$ cat src/rtl/cam_pixel_source_if.sv
// cam_pixel_source_if: camera-style video bus (pclk, v_sync, h_ref, data_out).
// The master side is the pixel source and the slave side is a receiver such as vga_driver.
interface cam_pixel_source_if;
    logic       pclk;
    logic       v_sync;
    logic       h_ref;
    logic [7:0] data_out;

    modport master (output pclk, output v_sync, output h_ref, output data_out);
    modport slave  (input  pclk, input  v_sync, input  h_ref, input  data_out);
endinterface

$ cat src/rtl/cam_pixel_source.sv
// cam_pixel_source: on-chip OV7670-style test pixel transmitter in the clk_50 domain.
// pclk is clk_50/2. All video outputs change on pclk falling, so they are stable when pclk rises.
// Optional macro CAM_PIXEL_SOURCE_RGB565_EN sends two bytes (RGB565, high byte first) per pixel.
module cam_pixel_source #(
    parameter int H_TOTAL      = 785,
    parameter int H_ACT_START  = 144,
    parameter int H_ACT_END    = 784,
    parameter int V_TOTAL      = 511,
    parameter int VSYNC_LINES  = 3,
    parameter int V_ACT_START  = 20,
    parameter int V_ACT_END    = 500,
    parameter int BOX_MARGIN_H = 80,
    parameter int BOX_MARGIN_V = 60
) (
    input  logic                   clk_50,
    input  logic                   reset,
    input  logic                   enable,
    input  logic [1:0]             pattern,
    cam_pixel_source_if.master     video,
    output logic                   frame_done,
    output logic [15:0]            frame_count,
    output logic                   busy
);

`ifdef CAM_PIXEL_SOURCE_RGB565_EN
    localparam int ACT_W = (H_ACT_END - H_ACT_START) / 2;
`else
    localparam int ACT_W = H_ACT_END - H_ACT_START;
`endif
    localparam int ACT_H = V_ACT_END - V_ACT_START;

    localparam logic [9:0] H_LAST  = 10'(H_TOTAL - 1);
    localparam logic [9:0] H_A0    = 10'(H_ACT_START);
    localparam logic [9:0] H_A1    = 10'(H_ACT_END);
    localparam logic [8:0] V_LAST  = 9'(V_TOTAL - 1);
    localparam logic [8:0] V_SY    = 9'(VSYNC_LINES);
    localparam logic [8:0] V_A0    = 9'(V_ACT_START);
    localparam logic [8:0] V_A1    = 9'(V_ACT_END);
    localparam logic [9:0] BOX_H0  = 10'(BOX_MARGIN_H);
    localparam logic [9:0] BOX_H1  = 10'(ACT_W - BOX_MARGIN_H);
    localparam logic [8:0] BOX_V0  = 9'(BOX_MARGIN_V);
    localparam logic [8:0] BOX_V1  = 9'(ACT_H - BOX_MARGIN_V);
    localparam logic [9:0] BAR_W   = 10'(ACT_W / 8);

    typedef enum logic {IDLE, RUN} state_t;

    state_t      state, next_state;
    logic [9:0]  h_count, next_h;
    logic [8:0]  v_count, next_v;
    logic [1:0]  pat_q, pat_sel;
    logic        pclk_q, tick, start_frame, frame_end;
    logic [15:0] fc_next;
    logic        vs_q, href_q;
    logic [7:0]  data_q;
    logic [9:0]  px_raw, px;
    logic [8:0]  py;
    logic        in_box;
    logic [2:0]  bar;
    logic [7:0]  g, pix_byte;
    logic        vs_d, href_d;
    logic [7:0]  data_d;
`ifdef CAM_PIXEL_SOURCE_RGB565_EN
    logic [15:0] rgb;
`endif

    // tick is the clk_50 cycle in which pclk is high, so everything below moves on pclk falling
    assign tick = pclk_q;

    assign video.pclk     = pclk_q;
    assign video.v_sync   = vs_q;
    assign video.h_ref    = href_q;
    assign video.data_out = data_q;

    // Free-running pixel clock at half the system clock
    always_ff @(posedge clk_50) begin
        if (reset) pclk_q <= 1'b0;
        else       pclk_q <= ~pclk_q;
    end

    // FSM state register, advanced only on ticks
    always_ff @(posedge clk_50) begin
        if (reset)     state <= IDLE;
        else if (tick) state <= next_state;
    end

    // Next state and next raster position; a frame boundary restarts at (0,0) with no gap
    always_comb begin
        next_state  = state;
        next_h      = h_count;
        next_v      = v_count;
        start_frame = 1'b0;
        frame_end   = 1'b0;
        case (state)
            IDLE: begin
                next_h = 10'd0;
                next_v = 9'd0;
                if (enable) begin
                    next_state  = RUN;
                    start_frame = 1'b1;
                end
            end
            RUN: begin
                if (h_count == H_LAST) begin
                    next_h = 10'd0;
                    if (v_count == V_LAST) begin
                        next_v    = 9'd0;
                        frame_end = 1'b1;
                        if (enable) start_frame = 1'b1;
                        else        next_state  = IDLE;
                    end else begin
                        next_v = v_count + 9'd1;
                    end
                end else begin
                    next_h = h_count + 10'd1;
                end
            end
            default: next_state = IDLE;
        endcase
        fc_next = frame_count + 16'(frame_end);
        pat_sel = start_frame ? pattern : pat_q;
    end

    // Decode the position about to be emitted into sync, line-valid and pixel byte
    always_comb begin
        px_raw = next_h - H_A0;
`ifdef CAM_PIXEL_SOURCE_RGB565_EN
        px     = {1'b0, px_raw[9:1]};
`else
        px     = px_raw;
`endif
        py     = next_v - V_A0;
        in_box = (px >= BOX_H0) && (px < BOX_H1) && (py >= BOX_V0) && (py < BOX_V1);
        bar    = 3'(px / BAR_W);
        g      = 8'd0;
        case (pat_sel)
            2'd0:    g = in_box ? 8'h00 : 8'hFF;
            2'd1:    g = {bar, bar, bar[2:1]};
            2'd2:    g = px[7:0];
            default: g = fc_next[7:0];
        endcase
`ifdef CAM_PIXEL_SOURCE_RGB565_EN
        rgb      = {g[7:3], g[7:2], g[7:3]};
        pix_byte = px_raw[0] ? rgb[7:0] : rgb[15:8];
`else
        pix_byte = g;
`endif
        vs_d   = (next_state == RUN) && (next_v < V_SY);
        href_d = (next_state == RUN) && !vs_d &&
                 (next_v >= V_A0) && (next_v < V_A1) &&
                 (next_h >= H_A0) && (next_h < H_A1);
        data_d = href_d ? pix_byte : 8'd0;
    end

    // Counters, latched pattern and registered outputs; frame_done lasts exactly the tick edge's cycle
    always_ff @(posedge clk_50) begin
        if (reset) begin
            h_count     <= 10'd0;
            v_count     <= 9'd0;
            pat_q       <= 2'd0;
            vs_q        <= 1'b0;
            href_q      <= 1'b0;
            data_q      <= 8'd0;
            busy        <= 1'b0;
            frame_done  <= 1'b0;
            frame_count <= 16'd0;
        end else begin
            frame_done <= tick && frame_end;
            if (tick) begin
                h_count     <= next_h;
                v_count     <= next_v;
                frame_count <= fc_next;
                vs_q        <= vs_d;
                href_q      <= href_d;
                data_q      <= data_d;
                busy        <= (next_state == RUN);
                if (start_frame) pat_q <= pattern;
            end
        end
    end

endmodule

$ cat src/flat_wrapper.sv
// flat-port wrapper written by rule: the top's interface ports become plain ports
module cam_pixel_source_flat 
#(
    parameter int H_TOTAL      = 785,
    parameter int H_ACT_START  = 144,
    parameter int H_ACT_END    = 784,
    parameter int V_TOTAL      = 511,
    parameter int VSYNC_LINES  = 3,
    parameter int V_ACT_START  = 20,
    parameter int V_ACT_END    = 500,
    parameter int BOX_MARGIN_H = 80,
    parameter int BOX_MARGIN_V = 60
)
  (clk_50, reset, enable, pattern, frame_done, frame_count, busy, video_pclk, video_v_sync, video_h_ref, video_data_out);
  cam_pixel_source_if video_i ();
  input  logic clk_50;
  input  logic reset;
  input  logic enable;
  input  logic [1:0] pattern;
  output logic frame_done;
  output logic [15:0] frame_count;
  output logic busy;
  output wire logic [$bits(video_i.pclk)-1:0] video_pclk;
  output wire logic [$bits(video_i.v_sync)-1:0] video_v_sync;
  output wire logic [$bits(video_i.h_ref)-1:0] video_h_ref;
  output wire logic [$bits(video_i.data_out)-1:0] video_data_out;
  assign video_pclk = video_i.pclk;
  assign video_v_sync = video_i.v_sync;
  assign video_h_ref = video_i.h_ref;
  assign video_data_out = video_i.data_out;
  cam_pixel_source #(.H_TOTAL(H_TOTAL), .H_ACT_START(H_ACT_START), .H_ACT_END(H_ACT_END), .V_TOTAL(V_TOTAL), .VSYNC_LINES(VSYNC_LINES), .V_ACT_START(V_ACT_START), .V_ACT_END(V_ACT_END), .BOX_MARGIN_H(BOX_MARGIN_H), .BOX_MARGIN_V(BOX_MARGIN_V)) u_core (.clk_50(clk_50), .reset(reset), .enable(enable), .pattern(pattern), .video(video_i), .frame_done(frame_done), .frame_count(frame_count), .busy(busy));
endmodule
$ cat config.mk
export PLATFORM = asap7
export DESIGN_NAME = cam_pixel_source_flat
export DESIGN_NICKNAME = d
export VERILOG_FILES = /design/src/rtl/cam_pixel_source_if.sv /design/src/rtl/cam_pixel_source.sv /design/src/flat_wrapper.sv
export SDC_FILE = /design/constraint.sdc
export NUM_CORES = 1
export LEC_CHECK = 0
export BUFFER_PORTS_ARGS = -buffer_cell BUFx2_ASAP7_75t_R
export CAP_MARGIN = 25
export CORE_UTILIZATION = 45
export CORNER = TC
export CTS_CLUSTER_SIZE = 20
export DETAILED_ROUTE_END_ITERATION = 8
export GPL_TIMING_DRIVEN = 0
export HOLD_SLACK_MARGIN = 5.0
export PLACE_DENSITY_LB_ADDON = 0.1
export SLEW_MARGIN = 5
export SYNTH_ARGS = -nofsm -noshare
export SYNTH_HDL_FRONTEND = slang
export SYNTH_SLANG_ARGS = --single-unit
$ cat constraint.sdc
# times in ps, capacitances in fF
create_clock -name clk_50 -period 985 [get_ports clk_50]
set_input_delay 295.5 -clock clk_50 [delete_from_list [all_inputs] [get_ports clk_50]]
set_output_delay 295.5 -clock clk_50 [all_outputs]
set_load 5 [all_outputs]
-- Yosys cells after proc, flatten, opt, wreduce, memory -nomap -nowiden
Cells that the tools add are included.
- add/sub/neg operators: 5
- multipliers: 0
- divide/modulo/power cells: 1
- order comparisons: 9
- eq/ne operators: 4
- shift-type cells: 0
- mux-type cells: 19
- bitwise operators: 2
- reduce and logical (&&, ||, !) cells: 12
- operators with widths (operator ; number):
    $pmux 8 s3 ; 1
    $lt 10x10->1 const B ; 2
    $pmux 10 s2 ; 1
    $lt 9x9->1 const B ; 2
    $mux 9 ; 2
    $pmux 9 s2 ; 1
    $add 16x1->16 ; 1
    $mux 8 ; 2
    $add 10x1->10 const B ; 1
    $div 10x7->10 const B ; 1
    $eq 10x10->1 const B ; 1
    $ge 10x7->1 const B ; 1
    $ge 10x8->1 const B ; 1
    $logic_and 1x1->1 ; 10
    $mux 10 ; 1
    $sub 10x8->10 const B ; 1
    $add 9x1->9 const B ; 1
    $eq 9x9->1 const B ; 1
    $ge 9x5->1 const B ; 1
    $ge 9x6->1 const B ; 1
    $lt 9x2->1 const B ; 1
    $sub 9x5->9 const B ; 1
    $mux 1 ; 8
    $pmux 1 s2 ; 2
    other kinds (6) ; 7
- bits in registers: 50
- bits in latches: 0
- memory bits (writable): 0
- memory bits (read-only): 0
- bits of input ports: 5
- output and inout bits: 29
- word-level logic and storage cells: 62
- memories: 0

-- Logic depth before layout (Yosys ltp)
Gate-level depths: netlist of run 1.
- depth in word-level cells: 13
- depth in mapped cells: 12
- depth with buffers taken out: 10

-- Least setup slack after synthesis of run 1
OpenSTA, ideal clock, no wires.
- path kind: input to register
- start point: in enable
- end point: reg u_core.data_q[2], in the netlist u_core.video.data_out[2]
- arrival time: 523.8 ps
- data required time: 978.2 ps
- slack: 454.4 ps
- stages on the path: 7
- path buffers: 0
- path through: NAND2x1 -> NOR2x1 -> AOI21x1 -> XNOR2x2 -> OA31x2 -> OR5x1 -> OA211x2
- longest elaborated chain between the ends: 12
- elaborated cells between the ends (all ways): 20
- ends and longest elaborated chain (what ; RTL line ; RTL):
    start, declared ; flat_wrapper.sv:18 ; input logic enable;
    $mux 1 (*) ; cam_pixel_source.sv:97, cam_pixel_source.sv:108 ;
    parallel branches: the longest is 10 deep, another holds $pmux 8 s3 ; n/a ;
    $mux 8 (*) ; cam_pixel_source.sv:151 ; data_d = href_d ? pix_byte : 8'd0;
    end signal, assigned ; cam_pixel_source.sv:174 ; data_q <= data_d;
    end, declared ; cam_pixel_source.sv:54 ; logic [7:0] data_q;
Every way passes the cells marked *.
A chain may end at the register's enable or synchronous reset.

-- Final worst setup path of run 1
- start point: reg u_core.busy
- end point: out busy
- RTL lines (what ; RTL line ; RTL):
    start, declared ; cam_pixel_source.sv:22 ; output logic busy
    start signal, assigned ; cam_pixel_source.sv:175 ; busy <= (next_state == RUN);
    end, declared ; flat_wrapper.sv:22 ; output logic busy;
No word-level cell between the ends.

==> out/qor.log, run 1 <==
qor: job.maxCapViolCount 0
qor: routing.drtIter0Drc 66
qor: sta.drv_slew 0
qor: sta.finalWorstSetupSlack 446 ps
qor: synthesis.synthTopCellsByArea DFFHQNx1_ASAP7_75t_R 27%, OR3x1_ASAP7_75t_R 6.6%, XNOR2x2_ASAP7_75t_R 6.5%
qor: synthesis.synthesized_area_per_cell 0.120 µm²
qor: routing.wl_per_cell 2.12 µm
qor: routing.via_per_inst 7.58
qor: setup_path.type_of_the_worst_setup_path flip-flop to output port
qor: global_routing.grt_max_degree 17
qor: final_layout.antennaDiodeCount 0
qor: sta.worst_clock_skew 3.71 ps
qor: setup_path.worst_path_dominant_cell_family buffers and inverters
qor: clock_network.clockRootBuffer BUFx4_ASAP7_75t_R
qor: synthesis.netlist_instances 450
qor: setup_path.critPathMostFrequentCell BUFx2_ASAP7_75t_R
qor: synthesis.yosys_top_cell_area_share 26.9%
qor: floorplan.placementRows 40
qor: clock_network.cts-buffers-inserted 5
qor: synthesis.yosysWarningCount 1
qor: synthesis.postSynthRegisterBits 50
qor: setup_path.timing.critical_path.slowest_stage_cell DFFHQNx1_ASAP7_75t_R
qor: clock_network.worstSkewPairLatency 61 ps
qor: setup_path.critical_path.endpoint_type output port
qor: placement.numPortBuffers 32
qor: routing.wl 1210 µm
qor: placement.detailedPlace.worstSlack 413 ps
qor: clock_network.postcts_resize_cnt 0
qor: sta.max-slew-margin-rel 65.8%
qor: final_layout.drive_gt1_share 31.4%
qor: clock_network.tritoncts built
qor: power.total_power 119 µW
qor: global_routing.grt_pass1_wl 1890 µm
qor: setup_path.worstPathMaxFanout 10
qor: sta.report.final.hold_viol_count 0
qor: clock_network.clockBufferDepth 2
qor: synthesis.synthesis.nets 455
qor: routing.dr.pass1.iters 3
qor: final_layout.final_stage_net_count 494
qor: clock_network.cts_hold_buf 0
qor: routing.routed-via-count 4,318
qor: floorplan.floorplan.die_area 168 µm²
qor: routing.drt_drc 0
qor: floorplan.core_area 118 µm²
qor: final_layout.syn_to_final_growth 10.8%
qor: sta.setup-violations-final 0
qor: global_routing.globalRoute.totalOverflow 0
qor: routing.antenna_left 0
qor: floorplan.floorplan.io_pins 34
qor: power.areal_power_density_over_the_cells 1980 nW/µm²
qor: placement.place_hpwl 939 µm
qor: sta.rsz0062_at_grt no
qor: power.maximum_vdd_ir_drop 938 µV
qor: floorplan.die-width 13.0 µm
qor: synthesis.sequential_fraction_of_the_synthesis_area 26.9%
qor: final_layout.fillers 666
qor: hold_path.worst_hold_path_type flip-flop to flip-flop
qor: sta.fmaxAchievable 1860 MHz
qor: sta.tightest_slew 109 ps
qor: sta.setup_tns_after_final_layout 0 ps
qor: final_layout.finish.cell_count_without_fillers 570
qor: setup_path.critPathBufInv 3
qor: setup_path.critical_path.cell_chain INVx1 > BUFx2 > BUFx2
qor: setup_path.timing.critical_path.slowest_cell_delay 73 ps
qor: floorplan.dieHeight 13.0 µm
qor: global_routing.grt_util_all_layers 8.83%
qor: sta.fin_crit_sh 54.7%
qor: synthesis.synth_top_flop_cell DFFHQNx1_ASAP7_75t_R
qor: clock_network.h-tree-depth 2
qor: setup_path.timing.critical_path.required 690 ps
qor: outcome.status complete, no violations
qor: clock_network.tritoncts_num_sinks 50
qor: setup_path.critical_path.startpoint_type flip-flop
qor: floorplan.initial_core_util 46.0%
qor: placement.dp.cells 562
qor: synthesis.async_flop_share 0%
qor: setup_path.arrival 244 ps
qor: clock_network.cts.clk_slew.worst_paths 31 ps
qor: synthesis.number_of_unique_standard_cell_types_used_by_synthesis 35
qor: clock_network.cts_post_setup_buffers_inserted 0
qor: global_routing.first_global_vias 3,849
qor: power.leakage 58.6 nW
qor: placement.gp_routability_congestion 0.590
qor: synthesis.synth_top_cell_by_area DFFHQNx1_ASAP7_75t_R
qor: sta.final_period_minus_worst_setup_slack 539 ps
qor: synthesis.syn-cell-area 54.2 µm²
## cell usage after synthesis (all sizes together), types with 4 or more instances
| cell type | count |
|---|---|
| OA21 | 25 |
| DFFHQN | 50 |
| AO32 | 10 |
| OR4 | 18 |
| OAI22 | 8 |
| BUF | 22 |
| OA211 | 4 |
| AND2 | 23 |
| AND4 | 7 |
| AOI21 | 8 |
| OR3 | 42 |
| OR5 | 8 |
| XNOR2 | 22 |
| NOR3 | 5 |
| OAI21 | 14 |
| NAND2 | 23 |
| AND3 | 29 |
| NOR2 | 19 |
| OR2 | 8 |
| AOI211 | 4 |
| AO22 | 4 |
| AO221 | 7 |
| AND5 | 5 |
| INV | 49 |
| AO21 | 25 |
## layout by cell type (no fill, tap or decap), types with 19 or more instances in the layout
cell                  Yosys  layout
AND2x2_ASAP7_75t_R       23      23
BUFx2_ASAP7_75t_R        19      51
XNOR2x2_ASAP7_75t_R      22      22
NOR2x1_ASAP7_75t_R       19      19
NAND2x1_ASAP7_75t_R      23      23
AND3x1_ASAP7_75t_R       29      29
OA21x2_ASAP7_75t_R       25      25
AO21x1_ASAP7_75t_R       25      25
DFFHQNx1_ASAP7_75t_R     50      50
INVx1_ASAP7_75t_R        49      49
OR3x1_ASAP7_75t_R        41      41
## power breakdown
group / total [mW] / switching (mW) / internal, mW
logic: 0.0145 / 0.00939 / 0.00511
registers: 0.0607 / 0.000531 / 0.0602
clock network: 0.0440 / 0.0220 / 0.0219
total: 0.119 / 0.0320 / 0.0872
## routing by layer
| layer | vias to the layer above | track usage (%) | routed length (µm) |
|---|---|---|---|
| M1 | 1706 | - | - |
| M6 | 0 | 0 | 0 |
| M5 | 0 | 2.05 | 29 |
| M7 | - | 0 | 0 |
| M3 | 245 | 17.5 | 588 |
| M4 | 30 | 2.39 | 92 |
| M2 | 2337 | 21.1 | 501 |
## final cells by class
cell class / instances / area [µm²] / share of cell area, %
multi-input cells: 329 / 35.7 / 59.4
plain buffers: 22 / 1.79 / 2.99
inverters: 49 / 2.14 / 3.57
clock buffers: 7 / 1.06 / 1.77
well taps: 80 / 2.33 / 3.88
clock inverters: 1 / 0.117 / 0.194
flip-flops and latches: 50 / 14.6 / 24.3
repair buffers: 32 / 2.33 / 3.88
## worst reg2reg max path, delay by kind of cell, from the launching register on
kind / cells / stage delay (ps)
AND/OR/NAND/NOR: 5 / 220
AO/OA/AOI/OAI: 4 / 183
flip-flops: 1 / 71
buffers and inverters: 1 / 32
## path summary, 6_finish.rpt
check	cells after the start	startpoint	end	slack [ps]
hold / removal	1	u_core.video.data_out[4]$_SDFFE_PP0P_	u_core.video.data_out[4]$_SDFFE_PP0P_	53
setup / recovery	3	u_core.busy$_SDFFE_PP0P_	busy	446
setup reg to reg	10	u_core.h_count[4]$_SDFFE_PP0P_	u_core.video.data_out[2]$_SDFFE_PP0P_	479
hold reg to reg	1	u_core.video.data_out[4]$_SDFFE_PP0P_	u_core.video.data_out[4]$_SDFFE_PP0P_	53
## logic make-up (layout without fill, tap and decap cells)
logic type,after synthesis,count (layout),share of synthesized area (%)
simple gates,190,190,33.8
compound gates,117,117,25.6
buf+inv,71,111,7.26
flops,50,50,26.9
xor+xnor,22,22,6.51
## through the flow
step | hold WS [ps] | util, % | instance area, µm²
final | 52.9 | 51.0 | 60.1
after global routing | 54.0 | 51.0 | 60.1
after CTS | 52.6 | 51.0 | 60.1
after detailed placement | 52.7 | 50.0 | 58.9
after global placement | 52.1 | 50.0 | 58.9
after floorplan | 50.7 | - | 54.2
## flip-flops by register name (all words and copies together), names as in the netlist
| register | count |
|---|---|
| u_core.frame_count | 16 |
| u_core.h_count | 10 |
| u_core.v_count | 9 |
| u_core.video.data_out | 8 |
| u_core.pat_q | 2 |
| u_core.busy | 1 |
| u_core.frame_done | 1 |
| u_core.video.h_ref | 1 |
| u_core.video.pclk | 1 |
| u_core.video.v_sync | 1 |
Note: power is estimated with default switching activity, not from simulation.
==> inputs of run 2 (changes only) <==
clock period = 510 ps   (was 985 ps; I/O delays follow)
==> run 2 against run 1 <==
  * Sequential cell count is the same
  * Clock power up 93%
  * Register-to-register slack lost 460 ps
  * Via count up 0.67%
  * Global-route usage unchanged
  * Setup slack worse by 420 ps
  * Clock skew is 0.14 ps higher
  * Critical path depth increased by 8
  * First-iteration DRC count is 17% higher
==> out/qor.log, run 2 (synthesis results as in run 1) <==
qor: outcome.status complete, no violations
qor: setup_path.rr_endpoint u_core.frame_count[15]$_SDFFE_PP0P_
qor: routing.routedLengthm2 505 µm
qor: job.maxCapViolCount 0
qor: hold_path.hold_path_end u_core.video.data_out[4]$_SDFFE_PP0P_
qor: setup_path.worst-r2r-setup-slack 21 ps
qor: floorplan.dieHeight 13.0 µm
qor: sta.report.final.hold_viol_count 0
qor: sta.fmaxAchievable 2050 MHz
qor: floorplan.initial_core_util 46.0%
qor: routing.wl_m4 93 µm
qor: clock_network.worstSkewPairLatency 61 ps
qor: routing.dr.pass1.iters 3
qor: placement.place_hpwl 939 µm
qor: sta.setup_tns_after_final_layout 0 ps
qor: sta.rsz0062_at_grt no
qor: routing.wl 1210 µm
qor: floorplan.die-width 13.0 µm
qor: setup_path.worstPathMaxFanout 7
qor: global_routing.first_global_vias 3,849
qor: global_routing.grt_max_degree 17
qor: final_layout.largest_register u_core.frame_count
qor: setup_path.timing.critical_path.slowest_cell_delay 56 ps
qor: floorplan.floorplan.die_area 168 µm²
qor: clock_network.tritoncts_num_sinks 50
qor: final_layout.most-common-layout-cells 51 x BUFx2_ASAP7_75t_R, 50 x DFFHQNx1_ASAP7_75t_R, 49 x INVx1_ASAP7_75t_R
qor: final_layout.final_common_cell BUFx2_ASAP7_75t_R
qor: floorplan.core_area 118 µm²
qor: clock_network.cts-buffers-inserted 5
qor: routing.via_per_inst 7.59
qor: clock_network.cts_hold_buf 0
qor: sta.worst_clock_skew 3.85 ps
qor: setup_path.critical_path.startpoint_type flip-flop
qor: power.areal_power_density_over_the_cells 3820 nW/µm²
qor: clock_network.postcts_resize_cnt 0
qor: sta.setup-violations-final 0
qor: final_layout.final_stage_net_count 497
qor: hold_path.min_delay_path_depth 1
qor: setup_path.critical_path.cell_chain BUFx2 > OR4x1 > NOR3x1 > NAND3x1 > OR5x1 > OR4x1 > OR3x1 > OR4x1 > OR3x1 > XNOR2x2 > AND2x2
qor: sta.max-slew-margin-rel 77.1%
qor: final_layout.seqCellArea 14.6 µm²
qor: floorplan.placementRows 40
qor: final_layout.largest_register_ffs 16
qor: routing.routed-via-count 4,347
qor: setup_path.arrival 540 ps
qor: routing.drtIter0Drc 77
qor: global_routing.grt_util_all_layers 8.83%
qor: global_routing.grt_pass1_wl 1890 µm
qor: setup_path.critPathBufInv 1
qor: power.maximum_vdd_ir_drop 1810 µV
qor: setup_path.timing.critical_path.required 561 ps
qor: clock_network.cts.clk_slew.worst_paths 31 ps
qor: final_layout.final_cell_utilization_of_the_core 51.2%
qor: setup_path.timing.reg2reg.worst_path_depth 11
qor: sta.tightest_slew 73.2 ps
qor: sta.drv_slew 0
qor: setup_path.critPathMostFrequentCell OR4x1_ASAP7_75t_R
qor: hold_path.worst_hold_path_type flip-flop to flip-flop
qor: routing.routed_length_on_m3 580 µm
qor: setup_path.type_of_the_worst_setup_path flip-flop to flip-flop
qor: placement.numPortBuffers 32
qor: floorplan.floorplan.io_pins 34
qor: clock_network.h-tree-depth 2
qor: final_layout.biggestRegsByFlops u_core.frame_count: 16 flops, u_core.h_count: 10 flops, u_core.v_count: 9 flops
qor: placement.gp_routability_congestion 0.590
qor: final_layout.syn_to_final_growth 11.4%
qor: final_layout.multi_input_comb_area 35.7 µm²
qor: placement.detailedPlace.worstSlack 10.8 ps
qor: setup_path.critical_path.endpoint_type flip-flop
qor: clock_network.tritoncts built
qor: sta.final_period_minus_worst_setup_slack 489 ps
qor: sta.fin_crit_sh 95.9%
qor: routing.antenna_left 0
qor: sta.finalWorstSetupSlack 21.1 ps
qor: setup_path.worstReg2RegStart u_core.v_count[4]$_SDFFE_PP0P_
qor: setup_path.worst_path_dominant_cell_family simple AND/OR/NAND/NOR gates
qor: clock_network.clockRootBuffer BUFx4_ASAP7_75t_R
qor: final_layout.fillers 663
qor: routing.drt_drc 0
qor: routing.wl_per_cell 2.11 µm
qor: global_routing.globalRoute.totalOverflow 0
qor: hold_path.hp-start u_core.video.data_out[4]$_SDFFE_PP0P_
qor: power.leakage 59.4 nW
qor: routing.dr.max_layer_used M5
qor: clock_network.clockBufferDepth 2
qor: setup_path.critPathLaunch u_core.v_count[4]$_SDFFE_PP0P_
qor: final_layout.drive_gt1_share 31.8%
qor: setup_path.timing.critical_path.slowest_stage_cell OR5x1_ASAP7_75t_R
qor: clock_network.cts_post_setup_buffers_inserted 0
qor: final_layout.antennaDiodeCount 0
## run 2: changes by cell type in the layout (fill, tap and decap cells not counted), sizes merged
cell	delta
BUF	+3
## run 2: area by class of cell
type	count	share of cell area, %
Timing Repair Buffer	35	4.40
Inverter	49	3.55
Clock inverter	1	0.193
Buffer	22	2.97
Multi-Input combinational cell	329	59.1
Sequential cell	50	24.1
Clock buffer	7	1.76
Tap cell	80	3.86
## run 2: per-stage QoR
step                      power, mW  hold WS [ps]  area [µm²]  cells
after global placement        0.150          52.1        58.9    562
after floorplan               0.145          50.7        54.2    450
final                         0.230          52.9        60.4    573
after global routing          0.236          54.0        60.4    573
after detailed placement      0.150          52.7        58.9    562
after CTS                     0.232          52.6        60.1    570
## run 2: how the worst max path moves through the flow
stage / end / slack [ps] / cells after the start
global route: u_core.frame_count[15]$_SDFFE_PP0P_ / 9 / 11
CTS: u_core.video.data_out[2]$_SDFFE_PP0P_ / 7 / 10
finish: u_core.frame_count[15]$_SDFFE_PP0P_ / 21 / 11
global placement: u_core.video.data_out[2]$_SDFFE_PP0P_ / 11 / 10
detailed placement: u_core.video.data_out[2]$_SDFFE_PP0P_ / 11 / 10
floorplan: u_core.video.data_out[2]$_SDFFE_PP0P_ / 44 / 11
## run 2: layer usage
metal | vias to the layer above | track usage, %
M1 | 1712 | -
M2 | 2374 | 21.1
M3 | 230 | 17.5
M4 | 31 | 2.39
M5 | 0 | 2.05
M6 | 0 | 0
M7 | - | 0
## run 2: where the power goes
part | switching, mW | internal [mW]
clock network | 0.0427 | 0.0423
registers | 0.00103 | 0.116
logic | 0.0182 | 0.00987
total | 0.0619 | 0.168
==> inputs of run 3 (changes only) <==
BUFFER_PORTS_ARGS = -buffer_cell BUFx3_ASAP7_75t_R   (was -buffer_cell BUFx2_ASAP7_75t_R)
CORE_UTILIZATION = 40   (was 45)
==> run 3 against run 2 <==
  * Sequential power about the same
  * Critical path depth unchanged
  * Core utilization fell by 5.2 points
==> out/qor.log, run 3 (synthesis results as in run 1) <==
qor: sta.finalWorstSetupSlack 16.9 ps
qor: clock_network.tritoncts_num_sinks 50
qor: floorplan.placementRows 42
qor: routing.routedLengthm2 527 µm
qor: sta.rsz0062_at_grt no
qor: sta.report.final.hold_viol_count 0
qor: routing.routed-via-count 4,333
qor: routing.antenna_left 0
qor: final_layout.final_cell_utilization_of_the_core 46.1%
qor: global_routing.grt_pass1_wl 1990 µm
qor: setup_path.critical_path.startpoint_type flip-flop
qor: sta.tightest_slew 72.3 ps
qor: floorplan.floorplan.die_area 186 µm²
qor: floorplan.die-width 13.6 µm
qor: routing.drt_drc 0
qor: global_routing.first_global_vias 3,964
qor: floorplan.initial_core_util 41.2%
qor: placement.gp_routability_congestion 0.540
qor: final_layout.syn_to_final_growth 11.9%
qor: final_layout.multi_input_comb_area 35.7 µm²
qor: final_layout.most-common-layout-cells 50 x DFFHQNx1_ASAP7_75t_R, 48 x INVx1_ASAP7_75t_R, 41 x OR3x1_ASAP7_75t_R
qor: sta.setup-violations-final 0
qor: routing.routed_length_on_m3 600 µm
qor: power.areal_power_density_over_the_cells 3570 nW/µm²
qor: clock_network.h-tree-depth 2
qor: clock_network.worstSkewPairLatency 61 ps
qor: clock_network.clockRootBuffer BUFx4_ASAP7_75t_R
qor: sta.drv_slew 0
qor: sta.fmaxAchievable 2030 MHz
qor: routing.via_per_inst 7.51
qor: clock_network.clockBufferDepth 2
qor: final_layout.fillers 741
qor: floorplan.dieHeight 13.6 µm
qor: global_routing.grt_util_all_layers 8.56%
qor: routing.wl_per_cell 2.16 µm
qor: final_layout.biggestRegsByFlops u_core.frame_count: 16 flops, u_core.h_count: 10 flops, u_core.v_count: 9 flops
qor: setup_path.arrival 552 ps
qor: final_layout.largest_register_ffs 16
qor: placement.place_hpwl 965 µm
qor: global_routing.globalRoute.totalOverflow 0
qor: placement.detailedPlace.worstSlack 4.94 ps
qor: routing.wl 1250 µm
qor: hold_path.worst_hold_path_type flip-flop to flip-flop
qor: power.maximum_vdd_ir_drop 1280 µV
qor: floorplan.floorplan.io_pins 34
qor: sta.setup_tns_after_final_layout 0 ps
qor: placement.numPortBuffers 32
qor: sta.final_period_minus_worst_setup_slack 493 ps
qor: final_layout.final_stage_net_count 497
qor: job.maxCapViolCount 0
qor: final_layout.final_common_cell DFFHQNx1_ASAP7_75t_R
qor: final_layout.largest_register u_core.frame_count
qor: global_routing.grt_max_degree 17
qor: sta.fin_crit_sh 96.7%
qor: setup_path.worstPathMaxFanout 7
qor: clock_network.cts-buffers-inserted 5
qor: final_layout.seqCellArea 14.6 µm²
qor: setup_path.critical_path.endpoint_type flip-flop
qor: sta.worst_clock_skew 4.18 ps
qor: setup_path.timing.critical_path.required 569 ps
qor: final_layout.antennaDiodeCount 0
qor: power.leakage 60.8 nW
qor: outcome.status complete, no violations
qor: routing.drtIter0Drc 108
qor: sta.max-slew-margin-rel 77.4%
qor: setup_path.type_of_the_worst_setup_path flip-flop to flip-flop
qor: clock_network.tritoncts built
qor: routing.dr.pass1.iters 3
qor: setup_path.worst-r2r-setup-slack 17 ps
qor: final_layout.drive_gt1_share 32.0%
qor: clock_network.cts.clk_slew.worst_paths 31 ps
qor: floorplan.core_area 132 µm²
qor: routing.wl_m4 95 µm
-- run 3: timing repair --
action	in CTS	in global routing
hold buffers	0	0
setup endpoints to repair	1	1
setup buffers	1	2
resized for setup	0	1
pin swaps	0	0
-- run 3: worst paths after layout --
check,cells past startpoint,end,startpoint
max,11,u_core.video.data_out[2]$_SDFFE_PP0P_,u_core.h_count[4]$_SDFFE_PP0P_
min,1,u_core.video.data_out[1]$_SDFFE_PP0P_,u_core.video.data_out[1]$_SDFFE_PP0P_
max reg2reg,11,u_core.video.data_out[2]$_SDFFE_PP0P_,u_core.h_count[4]$_SDFFE_PP0P_
min reg2reg,1,u_core.video.data_out[1]$_SDFFE_PP0P_,u_core.video.data_out[1]$_SDFFE_PP0P_
-- run 3: layout make-up --
class	instances	area share (%)
clock inverter	2	0.313
clock buffer	6	1.18
multi-input combinational	329	58.9
timing repair buffer	35	5.05
inverter	49	3.56
sequential	50	24.0
tap	84	4.04
buffer	22	2.96
-- run 3: per-layer routing --
metal  vias up  global-route usage, %  share of wire, %
M5           0                   1.83               1.9
M1        1712                      -                 -
M3         194                   17.0                48
M2        2402                   19.8                42
M7           -                      0                 0
M4          25                   2.95               7.6
M6           0                      0                 0
-- run 3: power by group --
part           internal [mW]  switching [mW]
sequential             0.116         0.00106
combinational         0.0102          0.0182
clock                 0.0284          0.0421
-- run 3: through the flow --
| stage | hold slack [ps] | power, mW | instance area [µm²] | instances |
|---|---|---|---|---|
| floorplan | 50.7 | 0.145 | 54.2 | 450 |
| global placement | 52.3 | 0.151 | 59.5 | 566 |
| detailed placement | 52.1 | 0.151 | 59.5 | 566 |
| CTS | 52.3 | 0.218 | 60.4 | 575 |
| global route | 53.9 | 0.223 | 60.6 | 577 |
| finish | 51.6 | 0.216 | 60.6 | 577 |
-- run 3: worst max-delay path, cell delays in order (launching register included) --
cell                  delay (ps)
DFFHQNx1_ASAP7_75t_R          71
BUFx3_ASAP7_75t_R             29
OR4x1_ASAP7_75t_R             51
OR3x1_ASAP7_75t_R             37
XNOR2x2_ASAP7_75t_R           36
AND2x2_ASAP7_75t_R            32
OR3x2_ASAP7_75t_R             49
AND5x1_ASAP7_75t_R            30
OR5x1_ASAP7_75t_R             41
AO221x1_ASAP7_75t_R           35
OR5x1_ASAP7_75t_R             42
OA211x2_ASAP7_75t_R           37
